==> config.mk <==
export PLATFORM = ihp-sg13g2
export DESIGN_NAME = minrv32_mem_bridge
export DESIGN_NICKNAME = d
export VERILOG_FILES = /design/src/rtl/minrv32_mem_pkg.sv /design/src/rtl/minrv32_mem_bridge.sv
export SDC_FILE = /design/constraint.sdc
export NUM_CORES = 1
export LEC_CHECK = 0
export BUFFER_PORTS_ARGS = -buffer_cell sg13g2_buf_2
export CORE_MARGIN = 30
export CORE_UTILIZATION = 46
export CTS_CLUSTER_DIAMETER = 100
export DETAILED_ROUTE_END_ITERATION = 8
export GPL_ROUTABILITY_DRIVEN = 1
export PLACE_DENSITY = 0.89
export RECOVER_POWER = 25
export REMOVE_ABC_BUFFERS = 1
export SLEW_MARGIN = 20
export SYNTH_ARGS = -nofsm -noshare
export SYNTH_HDL_FRONTEND = slang
export SYNTH_SLANG_ARGS = --single-unit
==> constraint.sdc <==
create_clock -name clk -period 1.4 [get_ports clk]
set_input_delay 0.14 -clock clk [delete_from_list [all_inputs] [get_ports clk]]
set_output_delay 0.14 -clock clk [all_outputs]
set_load 0.01 [all_outputs]
==> src/rtl/minrv32_mem_pkg.sv <==
`timescale 1ns/1ps
// Shared definitions for the minrv32 memory bridge: FSM states, default SRAM window,
// and the request legality check reused by the core-side assertions.
package minrv32_mem_pkg;

    typedef enum logic [2:0] {
        ST_IDLE,
        ST_SRAM,
        ST_WAIT,
        ST_RESP,
        ST_ERR
    } bridge_state_e;

    localparam logic [31:0] DEFAULT_BASE_ADDR   = 32'h0001_0000;
    localparam int unsigned DEFAULT_DEPTH_WORDS = 16384;

    // In-window, word-aligned, and not an instruction fetch that tries to write.
    function automatic logic req_legal(
        input logic [31:0] addr,
        input logic        instr,
        input logic [3:0]  wstrb,
        input logic [31:0] base,
        input int unsigned depth_words
    );
        logic [32:0] limit;
        logic        in_window;
        limit     = {1'b0, base} + (33'(depth_words) << 2);
        in_window = ({1'b0, addr} >= {1'b0, base}) && ({1'b0, addr} < limit);
        return in_window && (addr[1:0] == 2'b00) && !(instr && (wstrb != 4'b0000));
    endfunction

endpackage

==> src/rtl/minrv32_mem_bridge.sv <==
`timescale 1ns/1ps
// Memory-side slave for the minrv32 native bus: issues one SRAM access per legal request,
// inserts WAIT_STATES extra cycles, and answers illegal requests with a bus error pulse.
module minrv32_mem_bridge
    import minrv32_mem_pkg::*;
#(
    parameter  logic [31:0] BASE_ADDR   = DEFAULT_BASE_ADDR,
    parameter  int unsigned DEPTH_WORDS = DEFAULT_DEPTH_WORDS,
    parameter  int unsigned WAIT_STATES = 0,
    localparam int unsigned AW          = $clog2(DEPTH_WORDS)
) (
    input  logic          clk,
    input  logic          resetn,
    input  logic          mem_valid,
    input  logic          mem_instr,
    input  logic [31:0]   mem_addr,
    input  logic [31:0]   mem_wdata,
    input  logic [3:0]    mem_wstrb,
    output logic          mem_ready,
    output logic [31:0]   mem_rdata,
    output logic          bus_err,
    output logic          sram_ce,
    output logic [3:0]    sram_we,
    output logic [AW-1:0] sram_addr,
    output logic [31:0]   sram_wdata,
    input  logic [31:0]   sram_rdata
);

    bridge_state_e state_q, state_d;
    logic [3:0]    wait_cnt_q;
    logic [31:0]   rdata_q;
    logic          write_q;
    logic          legal;

    assign legal      = req_legal(mem_addr, mem_instr, mem_wstrb, BASE_ADDR, DEPTH_WORDS);
    assign sram_addr  = AW'((mem_addr - BASE_ADDR) >> 2);
    assign sram_wdata = mem_wdata;

    // NOTE: every output gets a default before the case so no path can infer a latch.
    always_comb begin
        state_d   = state_q;
        sram_ce   = 1'b0;
        sram_we   = 4'b0000;
        mem_ready = 1'b0;
        bus_err   = 1'b0;
        mem_rdata = 32'h0;
        unique case (state_q)
            ST_IDLE: begin
                if (mem_valid) begin
                    if (legal) begin
                        // The strobe is combinational, so gate it off while reset is held.
                        sram_ce = resetn;
                        sram_we = resetn ? mem_wstrb : 4'b0000;
                        state_d = ST_SRAM;
                    end else begin
                        state_d = ST_ERR;
                    end
                end
            end
            ST_SRAM: state_d = (WAIT_STATES > 0) ? ST_WAIT : ST_RESP;
            ST_WAIT: begin
                if (wait_cnt_q == 4'd1) begin
                    state_d = ST_RESP;
                end
            end
            ST_RESP: begin
                mem_ready = 1'b1;
                mem_rdata = rdata_q;
                state_d   = ST_IDLE;
            end
            ST_ERR: begin
                mem_ready = 1'b1;
                bus_err   = 1'b1;
                state_d   = ST_IDLE;
            end
            default: state_d = ST_IDLE;
        endcase
    end

    // NOTE: registers use non-blocking assignments so every flop samples pre-edge values.
    always_ff @(posedge clk or negedge resetn) begin
        if (!resetn) begin
            state_q    <= ST_IDLE;
            wait_cnt_q <= 4'd0;
            rdata_q    <= 32'h0;
            write_q    <= 1'b0;
        end else begin
            state_q <= state_d;
            if (state_q == ST_IDLE && mem_valid) begin
                write_q <= (mem_wstrb != 4'b0000);
            end
            if (state_q == ST_SRAM) begin
                rdata_q    <= write_q ? 32'h0 : sram_rdata;
                wait_cnt_q <= 4'(WAIT_STATES);
            end else if (state_q == ST_WAIT) begin
                wait_cnt_q <= wait_cnt_q - 4'd1;
            end
        end
    end

endmodule

Word level (Yosys, flattened, before mapping)
Cells that the tools add are included.
{ "classes": {"addsub": 2, "reduce_logical": 12, "n_eq_ne": 7, "magnitude_cmp": 2, "n_mux": 17} }
{ "op_table": {"columns": ["op", "count"], "rows": [
  ["two-way mux 32 bit", 2],
  [">= comparator 32 x 17 -> 1 bit (second input constant)", 1],
  ["< comparator 32 x 18 -> 1 bit (second input constant)", 1],
  ["two-way mux 4 bit", 6],
  ["subtractor 16 x 1 -> 16 bit (second input constant)", 1],
  ["two-way mux 3 bit", 3],
  ["one-hot mux 3 bit (3 select lines)", 1],
  ["== test 3 x 2 -> 1 bit (second input constant)", 2],
  ["logical AND 1 bit", 5],
  ["two-way mux 1 bit", 5],
  ["== test 4 x 1 -> 1 bit (second input constant)", 1],
  ["!= test 2 bit (second input constant)", 2],
  ["nonzero test 4 bit", 1],
  ["subtractor 4 x 1 -> 4 bit (second input constant)", 1],
  ["== test 3 x 1 -> 1 bit (second input constant)", 1],
  ["== test 3 bit (second input constant)", 1],
  ["zero test 3 bit", 1],
  ["zero test 2 bit", 1],
  ["AND reduction 2 bit", 1],
  ["nonzero test 2 bit", 1],
  ["OR reduction 2 bit", 1],
  ["zero test 1 bit", 1]
]} }
{ "word_totals": {"wordCells": 44, "output_inout_bits": 85, "in_bits": 104, "regBits": 40} }

Longest topological paths before layout
Gate-level depths: netlist (run 1).
{ "logic_depth": {"word_depth": 7, "depth_mapped": 7, "mapped_depth_nobuf": 4} }

Worst setup path after synthesis (run 1)
OpenSTA, ideal clock, no wires.
{ "synth_path": {"kind": "input -> output", "from": "input mem_addr[0]", "to": "output sram_we[0]", "cell_stages": 4, "path_buffers": 0, "path_slack_ns": 0.405, "required_time_ns": 1.260, "arrival_ns": 0.855, "path_cell_list": "nor4_2 nand4_1 nor4_2 and2_1"} }
{ "synth_between": {"elab_chain_len": 7, "word_cells_on_any_way": 9, "cone_classes": "2 x order compare; 3 x mux; 4 x reduce/logical"} }
{ "synth_rtl": {"columns": ["element", "line_no", "text"], "rows": [
  ["from (decl)", "minrv32_mem_bridge.sv:16", "input logic [31:0] mem_addr,"],
  [">= comparator 32 x 17 -> 1 bit or < comparator 32 x 18 -> 1 bit (tied branches)", "minrv32_mem_pkg.sv:28", "in_window = ({1'b0, addr} >= {1'b0, base}) && ({1'b0, addr} < limit);"],
  ["logical AND 1 bit", "minrv32_mem_pkg.sv:28", null],
  ["logical AND 1 bit * (2 in series)", "minrv32_mem_pkg.sv:29", "return in_window && (addr[1:0] == 2'b00) && !(instr && (wstrb != 4'b0000));"],
  ["two-way mux 4 bit *", "minrv32_mem_bridge.sv:50", "if (legal) begin"],
  ["two-way mux 4 bit *", "minrv32_mem_bridge.sv:49", "if (mem_valid) begin"],
  ["two-way mux 4 bit *", "minrv32_mem_bridge.sv:47", "unique case (state_q)"],
  ["to (decl)", "minrv32_mem_bridge.sv:23", "output logic [3:0] sram_we,"]
]} }
Mark *: on every way between the ends. The rest lies on a longest branch, timed or not.

Worst setup path in the final report (run 1)
{ "layout_path": {"from": "register state_q[2]", "to": "output mem_rdata[14]"} }
{ "layout_between": {"elab_chain_len": 2} }
{ "layout_rtl": {"columns": ["element", "line_no", "text"], "rows": [
  ["from (decl)", "minrv32_mem_bridge.sv:29", "bridge_state_e state_q, state_d;"],
  ["from (signal assigned)", "minrv32_mem_bridge.sv:88", "state_q <= state_d;"],
  ["== test 3 x 2 -> 1 bit", "minrv32_mem_bridge.sv:47", null],
  ["two-way mux 32 bit", "minrv32_mem_bridge.sv:47", null],
  ["to (decl)", "minrv32_mem_bridge.sv:20", "output logic [31:0] mem_rdata,"]
]} }
No other way between the ends.

==> impl_results.md, run 1 <==
* Outcome: complete, no violations
* Clk slew on worst S/H paths at 0.04 ns
* Synth Instances at 291
* FF+latch count, synth at 40
* Final #Nets at 478
* Critical-path cell list: buf_1 -> nor2b_1 -> and2_2 -> buf_2 -> buf_8 -> and2_1 -> buf_2
* Min-Delay Path Class: input port to flop
* Most used cell, CP: buf_2
* Site Rows at 24
* Post-synthesis sequential area ratio at 47.68%
* Ys Warns at 1
* Clock Root Buffer: buf_4
* Initial core utilization at 48.15%
* Post-route ant nets at 0
* Via count at 2234
* Clk_skew at 0.004561 ns
* Initial antenna violation count at 0
* Avg Synthesized Cell Area at 14.12 sq um
* I/O Buffers at 96
* Commonest non-fill, non-tap cell in the layout: buf_2
* Max-fanout violation count at 0
* Diodes inserted at 0
* # hold bufs at CTS at 0
* Min-Delay Path Depth at 3
* Mapped Area at 4110 sq um
* CP arrival at 1.19 ns
* Vias in the first global route at 2255
* Layout Cells excl Fill at 372
* Slew Viols, Final at 0
* Most frequent cells in the layout: buf_2, o21ai_1, and2_1, nand2_1, dfrbpq_1
* Power Density at 471.0 nW/um^2
* CTS buffer count at 9
* Total global routing overflow at 0
* Cell variety after synth at 20
* Final-layout fill cell count at 468
* Minimum clock period at 1.328 ns
* CP max FO at 8
* CTS sink count at 40
* Pin count of the biggest net entering global routing at 9
* Layout cell share with drive strength beyond 1 at 31.72%
* Core area at 8535 sq um
* # IOs at 189
* Layout Area Growth over Synthesis at 21.37%
* 1st-iter DRT viols at 98
* Final setup fails at 0
* Worst r2r src: state_q[2]
* Flop-to-flop setup slack at 0.35 ns
* Peak supply drop at 0.003675 V
* Crit Path Class: flop to output port
* Final Hold Fails at 0
* Pre-CTS WS at 0.2376 ns
* Max-Slew Margin vs Limit at 90.23%
* DRC Markers at 0
* R2R depth at 6
* Die height at 154.5 microns
* Actual slew at the worst max-slew pin at 0.2449 ns
* Max clock buf depth at 2
* Post-Route WL at 12660 microns
* Pre-Repair DR Iteration Count at 4
* Lkg Pwr at 253.9 nW
* Critical path data required time at 1.26 ns
* Die Wd at 154.5 microns
* Worst hold path startpoint: sram_rdata[6]
* Vias/cell at 6.005
* Register cell area after layout at 1965 sq um
* Period utilization at 94.84%
* Placer Congestion at 0.6023
* GRT Total Usage at 6.753%
* DPL Wire Length at 10300 microns
* Synth top area share at 47.68%
* Post-Place Cells at 355
* R2R Path End: rdata_q[23]
* Largest area contributor in the netlist: dfrbpq_1
* Worst Hold Path EP: rdata_q[6]
* Max incr delay on CP at 0.19 ns
* Area occupied by multi-input gates at 1678 sq um
* Post-DR wirelength/cell at 34.03 microns
* Top post-synthesis cells by area: dfrbpq_1, buf_1, o21ai_1
* Crit start category: flop
* H-tree depth at 3
* Crit-path slowest cell: dfrbpq_2
* Number of max-cap violations at 0
* Die area at 23880 sq um
* Global-route wire length before repair at 16850 microns
* TritonCTS clock tree: built
* Achievable Freq at 753.1 MHz
* Clk Latency, worst-skew pair at 0.22 ns
* Nature of the critical path endpoint: output port
* # Taps at 0
* Setup ws final at 0.07219 ns
where the power goes:
part | switching [mW] | total (mW) | internal (mW)
combinational | 0.0875 | 0.196 | 0.109
sequential | 0.0519 | 1.66 | 1.61
clock | 0.258 | 0.494 | 0.236
total | 0.398 | 2.35 | 1.95
repair_timing:
item                       4_1_cts  5_1_grt
gates resized for setup          2        6
setup buffers                    0        8
pin swaps                        0        4
setup endpoints to repair        5       14
cloned                           0        0
worst max path at each step:
stage | startpoint | end | slack (ns) | depth (start not counted)
2_1_floorplan | state_q[0] | rdata_q[0] | -0.26 | 3
3_3_place_gp | mem_addr[0] | sram_we[0] | 0.29 | 6
3_5_place_dp | mem_addr[0] | sram_we[3] | 0.24 | 6
4_1_cts | state_q[2] | sram_we[2] | 0.02 | 6
5_1_grt | state_q[0] | sram_we[1] | -0.02 | 5
6_report | state_q[2] | mem_rdata[14] | 0.07 | 7
cells in the mapped netlist:
master and instances:
a21oi_1 4, a22oi_1 3, and2_1 39, buf_1 61, buf_2 2, dfrbpq_1 40, inv_1 3, mux2_1 1
nand2_1 38, nand2b_1 34, nand3_1 1, nand4_1 2, nor2_1 5, nor2b_1 4, nor3_1 4, nor4_1 3
nor4_2 3, o21ai_1 41, or2_1 1, or4_1 2
stage by stage:
| step | TNS (ns) | total power [mW] | area (sq um) | utilization [%] | hold WS [ns] |
|---|---|---|---|---|---|
| floorplan | -8.197 | 1.752 | 3649 | - | 0.2370 |
| global placement | 0 | 1.849 | 4772 | 55.91 | 0.2704 |
| CTS | 0 | 2.347 | 4908 | 57.50 | 0.07793 |
| finish | 0 | 2.349 | 4988 | 58.44 | 0.08669 |
| detailed placement | 0 | 1.863 | 4772 | 55.91 | 0.2751 |
| global route | -0.07310 | 2.417 | 4988 | 58.44 | 0.07136 |
flip-flops by register name, indices dropped and copies added, names as in the netlist:
signal and count:
rdata_q 32, wait_cnt_q 4, write_q 1, state_q 3
kinds of logic after synthesis:
family / after synthesis / synth area share [%]
AO/OA/AOI/OAI: 48 / 10.73
AND/OR/NAND/NOR: 136 / 29.54
buffers and inverters: 66 / 11.61
flip-flops: 40 / 47.68
multiplexers: 1 / 0.4415
area by class of cell:
type | instances | area share [%]
Clock buffer | 9 | 2.619
Sequential cell | 40 | 39.40
Inverter | 3 | 0.3638
Multi-Input combinational cell | 185 | 33.65
Timing Repair Buffer | 135 | 23.97
critical path: cells and delay by family (launching register included):
family | cells | cell delay [ns]
flip-flops | 1 | 0.19
AND/OR/NAND/NOR | 3 | 0.35
buffers and inverters | 4 | 0.41
per-layer routing:
metal	global-route usage, %	share of wire, %	up-vias	wire [microns]
Metal2	13.22	43	1026	5435
Metal5	1.562	5.8	-	735
Metal1	-	-	1090	-
Metal3	12.10	49	80	6162
Metal4	0	2.6	38	325
(Power assumes the default switching activity.)
==> run 2: changes to the inputs <==
--- a/config.mk
+++ b/config.mk
@@ -7,11 +7,11 @@
 export LEC_CHECK = 0
 export BUFFER_PORTS_ARGS = -buffer_cell sg13g2_buf_2
 export CORE_MARGIN = 30
-export CORE_UTILIZATION = 46
+export CORE_UTILIZATION = 35
 export CTS_CLUSTER_DIAMETER = 100
 export DETAILED_ROUTE_END_ITERATION = 8
 export GPL_ROUTABILITY_DRIVEN = 1
-export PLACE_DENSITY = 0.89
+export PLACE_DENSITY = 0.7
 export RECOVER_POWER = 25
 export REMOVE_ABC_BUFFERS = 1
 export SLEW_MARGIN = 20
==> constraint.sdc (replaced) <==
create_clock -name clk -period 1.7 [get_ports clk]
set_input_delay 0.17 -clock clk [delete_from_list [all_inputs] [get_ports clk]]
set_output_delay 0.17 -clock clk [all_outputs]
set_load 0.01 [all_outputs]
==> run 2 against run 1 <==
Cell count is 3.2% lower. Critical path depth shrank 1. Clock skew hardly changed. Clock power fell by 21%. Hold slack better by 0.032 ns. Non-clock buffer count is 12 lower. Global-route usage fell by 0.90 points. Clock-buffer cell count did not move. Routed wire length is 0.14% lower. Combinational power down 20%. Largest cell class unchanged.
==> impl_results.md, run 2 (synthesis gave the netlist of run 1 again) <==
* Commonest non-fill, non-tap cell in the layout: buf_2
* Max clock buf depth at 2
* Nature of the critical path endpoint: output port
* Period utilization at 85.97%
* Crit start category: flop
* DPL Wire Length at 10680 microns
* Number of buffers and inverters on the critical path at 3
* Slew Viols, Final at 0
* Most frequent cells in the layout: buf_2, o21ai_1, dfrbpq_1
* R2R depth at 5
* Final Hold Fails at 0
* Vias in the first global route at 2298
* Via count at 2099
* Post-route ant nets at 0
* 1st-iter DRT viols at 73
* Max reg flops at 32
* Actual slew at the worst max-slew pin at 0.2378 ns
* Flop-to-flop setup slack at 0.58 ns
* Post-Route WL at 12640 microns
* Post-Place Cells at 351
* Minimum clock period at 1.462 ns
* Peak supply drop at 0.002714 V
* Total global routing overflow at 0
* Pre-Repair DR Iteration Count at 4
* Die height at 168.4 microns
* Biggest regs: rdata_q: 32 flops, wait_cnt_q: 4 flops, state_q: 3 flops
* DRC Markers at 0
* Die area at 28350 sq um
* Layout cell share with drive strength beyond 1 at 30.56%
* Post-route setup TNS at 0 ns
* CP arrival at 1.29 ns
* Max incr delay on CP at 0.22 ns
* Clk slew on worst S/H paths at 0.04 ns
* Achievable Freq at 684.2 MHz
* Total power at 1.908 mW
* H-tree depth at 3
* # Taps at 0
* Crit Path Class: flop to output port
* WL Metal3 at 6250 microns
* Top reg by flops: rdata_q
* Lkg Pwr at 429.1 nW
* Die Wd at 168.4 microns
* Layout Area Growth over Synthesis at 18.01%
* TritonCTS clock tree: built
* Critical path data required time at 1.53 ns
* Crit-path slowest cell: dfrbpq_1
* Power Density at 393.4 nW/um^2
* Clk Latency, worst-skew pair at 0.22 ns
* Placement Cell Area at 4721 sq um
* Worst hold path startpoint: sram_rdata[29]
* Global-route wire length before repair at 17420 microns
* Post-cts sizing count at 0
* GRT Total Usage at 5.857%
* RSZ-0062 raised after global routing: no
* Initial antenna violation count at 0
* Post-DR wirelength/cell at 35.11 microns
* Hold slack at 0.1189 ns
* Metal2 wire length at 5348 microns
* # IOs at 189
* R2R Path End: rdata_q[24]
* Pin count of the biggest net entering global routing at 9
* Post-CTS setup buffers at 0
* Max-fanout violation count at 0
* Outcome: complete, no violations
* Number of max-cap violations at 0
* Max-Slew Margin vs Limit at 90.52%
* Min-Delay Path Depth at 3
* Placer Congestion at 0.6129
* Fin area at 4850 sq um
* Final #Nets at 466
* # hold bufs at CTS at 0
* Clock Root Buffer: buf_4
* Layout Cells excl Fill at 360
* CP top delay family: simple AND/OR/NAND/NOR gates
* Min-Delay Path Class: input port to flop
* I/O Buffers at 96
* Vias/cell at 5.831
* Final setup fails at 0
* Metal4 wire length at 310 microns
* Site Rows at 28
* Core area at 11430 sq um
* Critical-path cell list: nor2b_1 -> and2_1 -> buf_2 -> buf_1 -> and2_1 -> buf_2
* Clk_skew at 0.004339 ns
* CP max FO at 8
* Worst Hold Path EP: rdata_q[29]
* Diodes inserted at 0
* CTS sink count at 40
* Worst r2r src: state_q[0]
* CTS buffer count at 9
* Initial core utilization at 35.95%
-- run 2: cell types whose count changed in the layout (fill, tap and decap cells not counted), sizes merged --
| cell | previous run | this run |
|---|---|---|
| buf | 144 | 132 |
-- run 2: how the worst max path moves through the flow --
stage,start,slack [ns],to,cells past startpoint
after global placement,state_q[0],0.49,mem_rdata[18],6
after floorplan,state_q[0],0.04,rdata_q[0],3
after detailed placement,mem_addr[24],0.45,sram_we[2],6
final,state_q[0],0.24,mem_rdata[4],6
after global routing,state_q[0],0.08,mem_rdata[19],6
after CTS,state_q[0],0.20,mem_rdata[14],6
-- run 2: tightest hold or removal path, stage by stage --
cell      delay, ns
buf_2          0.06
nand2b_1       0.04
o21ai_1        0.05
-- run 2: metrics by stage --
stage                     worst slack [ns]  utilization (%)
after CTS                           0.2026            42.44
after detailed placement            0.4463            41.30
after global placement              0.4896            41.30
after global routing               0.08170            42.43
final                               0.2385            42.43
after floorplan                    0.04383                -
-- run 2: per-layer routing --
metal | share of wire (%) | track usage (%)
Metal5 | 5.8 | 1.215
Metal4 | 2.5 | 0.2680
Metal3 | 49 | 11.00
Metal2 | 42 | 10.72
-- run 2: area by class of cell --
class	instances	area [sq um]
Multi-Input combinational cell	185	1673
Fill cell	758	6581
Inverter	3	16.33
Timing Repair Buffer	123	1071
Sequential cell	40	1960
Clock buffer	9	130.6
-- run 2: power breakdown --
group          switching [mW]  internal, mW  total, mW
logic                  0.0694        0.0863      0.156
clock network           0.196         0.194      0.390
registers              0.0392          1.32       1.36
total                   0.305          1.60       1.91
==> run 3: changes to the inputs <==
--- a/config.mk
+++ b/config.mk
@@ -6,12 +6,14 @@
 export NUM_CORES = 1
 export LEC_CHECK = 0
 export BUFFER_PORTS_ARGS = -buffer_cell sg13g2_buf_2
+export CELL_PAD_IN_SITES_DETAIL_PLACEMENT = 2
+export CELL_PAD_IN_SITES_GLOBAL_PLACEMENT = 2
 export CORE_MARGIN = 30
-export CORE_UTILIZATION = 35
+export CORE_UTILIZATION = 25
 export CTS_CLUSTER_DIAMETER = 100
 export DETAILED_ROUTE_END_ITERATION = 8
 export GPL_ROUTABILITY_DRIVEN = 1
-export PLACE_DENSITY = 0.7
+export PLACE_DENSITY = 0.89
 export RECOVER_POWER = 25
 export REMOVE_ABC_BUFFERS = 1
 export SLEW_MARGIN = 20
==> run 3 against run 2 <==
Clock-buffer cell count stayed put. Sequential cell count stayed put. Power is 1.4% higher. Cell area is 0.64% higher. Clock skew is 0.0014 ns higher. Critical path depth stayed put. Worst setup slack worse by 0.11 ns. Non-clock buffer count is 5 higher. Utilization is 12 points lower. Largest power group unchanged. Combinational power is 6% higher. First-iteration DRC count is 56% lower.
==> impl_results.md, run 3 (synthesis gave the netlist of run 1 again) <==
* Clk slew on worst S/H paths at 0.04 ns
* Top reg by flops: rdata_q
* Most frequent cells in the layout: buf_2, o21ai_1, dfrbpq_1
* Total global routing overflow at 0
* Worst r2r src: state_q[1]
* # IOs at 189
* Flop-to-flop setup slack at 0.48 ns
* Core area at 15930 sq um
* Global-route wire length before repair at 20010 microns
* Pre-CTS WS at 0.3924 ns
* Post-CTS setup buffers at 0
* Diodes inserted at 0
* Max reg flops at 32
* Critical path data required time at 1.53 ns
* Worst hold path startpoint: sram_rdata[5]
* Min-Delay Path Class: input port to flop
* Setup ws final at 0.1302 ns
* Fin area at 4881 sq um
* Lkg Pwr at 703.2 nW
* Via count at 2120
* Outcome: complete, no violations
* Layout Utilization at 30.64%
* Initial core utilization at 25.80%
* R2R depth at 6
* Slew Viols, Final at 0
* # Taps at 0
* Final Hold Fails at 0
* Post-route ant nets at 0
* Actual slew at the worst max-slew pin at 0.2679 ns
* Final #Nets at 471
* GRT Total Usage at 5.251%
* 1st-iter DRT viols at 32
* Pin count of the biggest net entering global routing at 9
* # hold bufs at CTS at 0
* CTS buffer count at 9
* CP max FO at 8
* Post-Place Cells at 356
* H-tree depth at 3
* Worst Hold Path EP: rdata_q[5]
* Clk_skew at 0.005707 ns
* Final setup fails at 0
* Commonest non-fill, non-tap cell in the layout: buf_2
* Achievable Freq at 637.0 MHz
* Crit start category: flop
* Initial antenna violation count at 0
* Metal4 wire length at 37 microns
* Die area at 35420 sq um
* Clock Root Buffer: buf_4
* Vias/cell at 5.808
* Peak supply drop at 0.004201 V
* DRC Markers at 0
* Max-fanout violation count at 0
* Post-route setup TNS at 0 ns
* Power Density at 396.4 nW/um^2
* Number of max-cap violations at 0
* CTS sink count at 40
* R2R Path End: rdata_q[4]
* Die height at 188.2 microns
* CP arrival at 1.40 ns
* Hold slack at 0.1198 ns
* Total power at 1.935 mW
* Max clock buf depth at 2
* DPL Wire Length at 12010 microns
* Layout cell share with drive strength beyond 1 at 29.32%
* Max Used Layer: Metal5
* Biggest regs: rdata_q: 32 flops, wait_cnt_q: 4 flops, state_q: 3 flops
* Post-Route WL at 14310 microns
* Post-DR wirelength/cell at 39.19 microns
* Pre-Repair DR Iteration Count at 6
* Layout Cells excl Fill at 365
* Minimum clock period at 1.570 ns
* Layout Area Growth over Synthesis at 18.76%
* Period utilization at 92.34%
* Post-cts sizing count at 0
* Min-Delay Path Depth at 3
* Placer Congestion at 0.5765
* Crit Path Class: flop to output port
* Clk Latency, worst-skew pair at 0.22 ns
* Site Rows at 33
* Max-Slew Margin vs Limit at 89.32%
* Die Wd at 188.2 microns
* Vias in the first global route at 2542
* Nature of the critical path endpoint: output port
* Metal2 wire length at 6728 microns
* TritonCTS clock tree: built
* Placement Cell Area at 4752 sq um
* I/O Buffers at 96
* WL Metal3 at 7004 microns
* RSZ-0062 raised after global routing: no
-- run 3: cell types whose count changed in the layout (fill, tap and decap cells not counted) --
cell	change
buf_1	+8
buf_2	-3
-- run 3: metal layers --
metal / GRT usage (%) / up-vias
Metal5: 0.7415 / -
Metal4: 0 / 26
Metal3: 9.466 / 32
Metal2: 10.81 / 977
Metal1: - / 1085
-- run 3: worst max-delay path, cell delays in order (launching register included) --
cell	delay [ns]
dfrbpq_1	0.18
buf_1	0.13
nor2_1	0.19
nand4_1	0.18
nor4_2	0.24
and2_1	0.16
buf_2	0.09
-- run 3: worst max path at each step --
stage | slack [ns] | start | endpoint
finish | 0.13 | state_q[0] | sram_we[0]
floorplan | 0.04 | state_q[0] | rdata_q[0]
global placement | 0.50 | state_q[0] | mem_rdata[15]
CTS | 0.13 | state_q[0] | sram_we[0]
global route | 0.004 | state_q[0] | sram_we[2]
detailed placement | 0.39 | state_q[0] | sram_we[0]
-- run 3: area by class of cell --
cell class | count | area (sq um)
Clock buffer | 9 | 130.6
Fill cell | 1150 | 11050
Sequential cell | 40 | 1960
Multi-Input combinational cell | 185 | 1673
Inverter | 3 | 16.33
Timing Repair Buffer | 128 | 1101
-- run 3: power by group --
part / switching [mW] / internal, mW
clock: 0.208 / 0.194
sequential: 0.0432 / 1.32
combinational: 0.0795 / 0.0868
total: 0.331 / 1.60
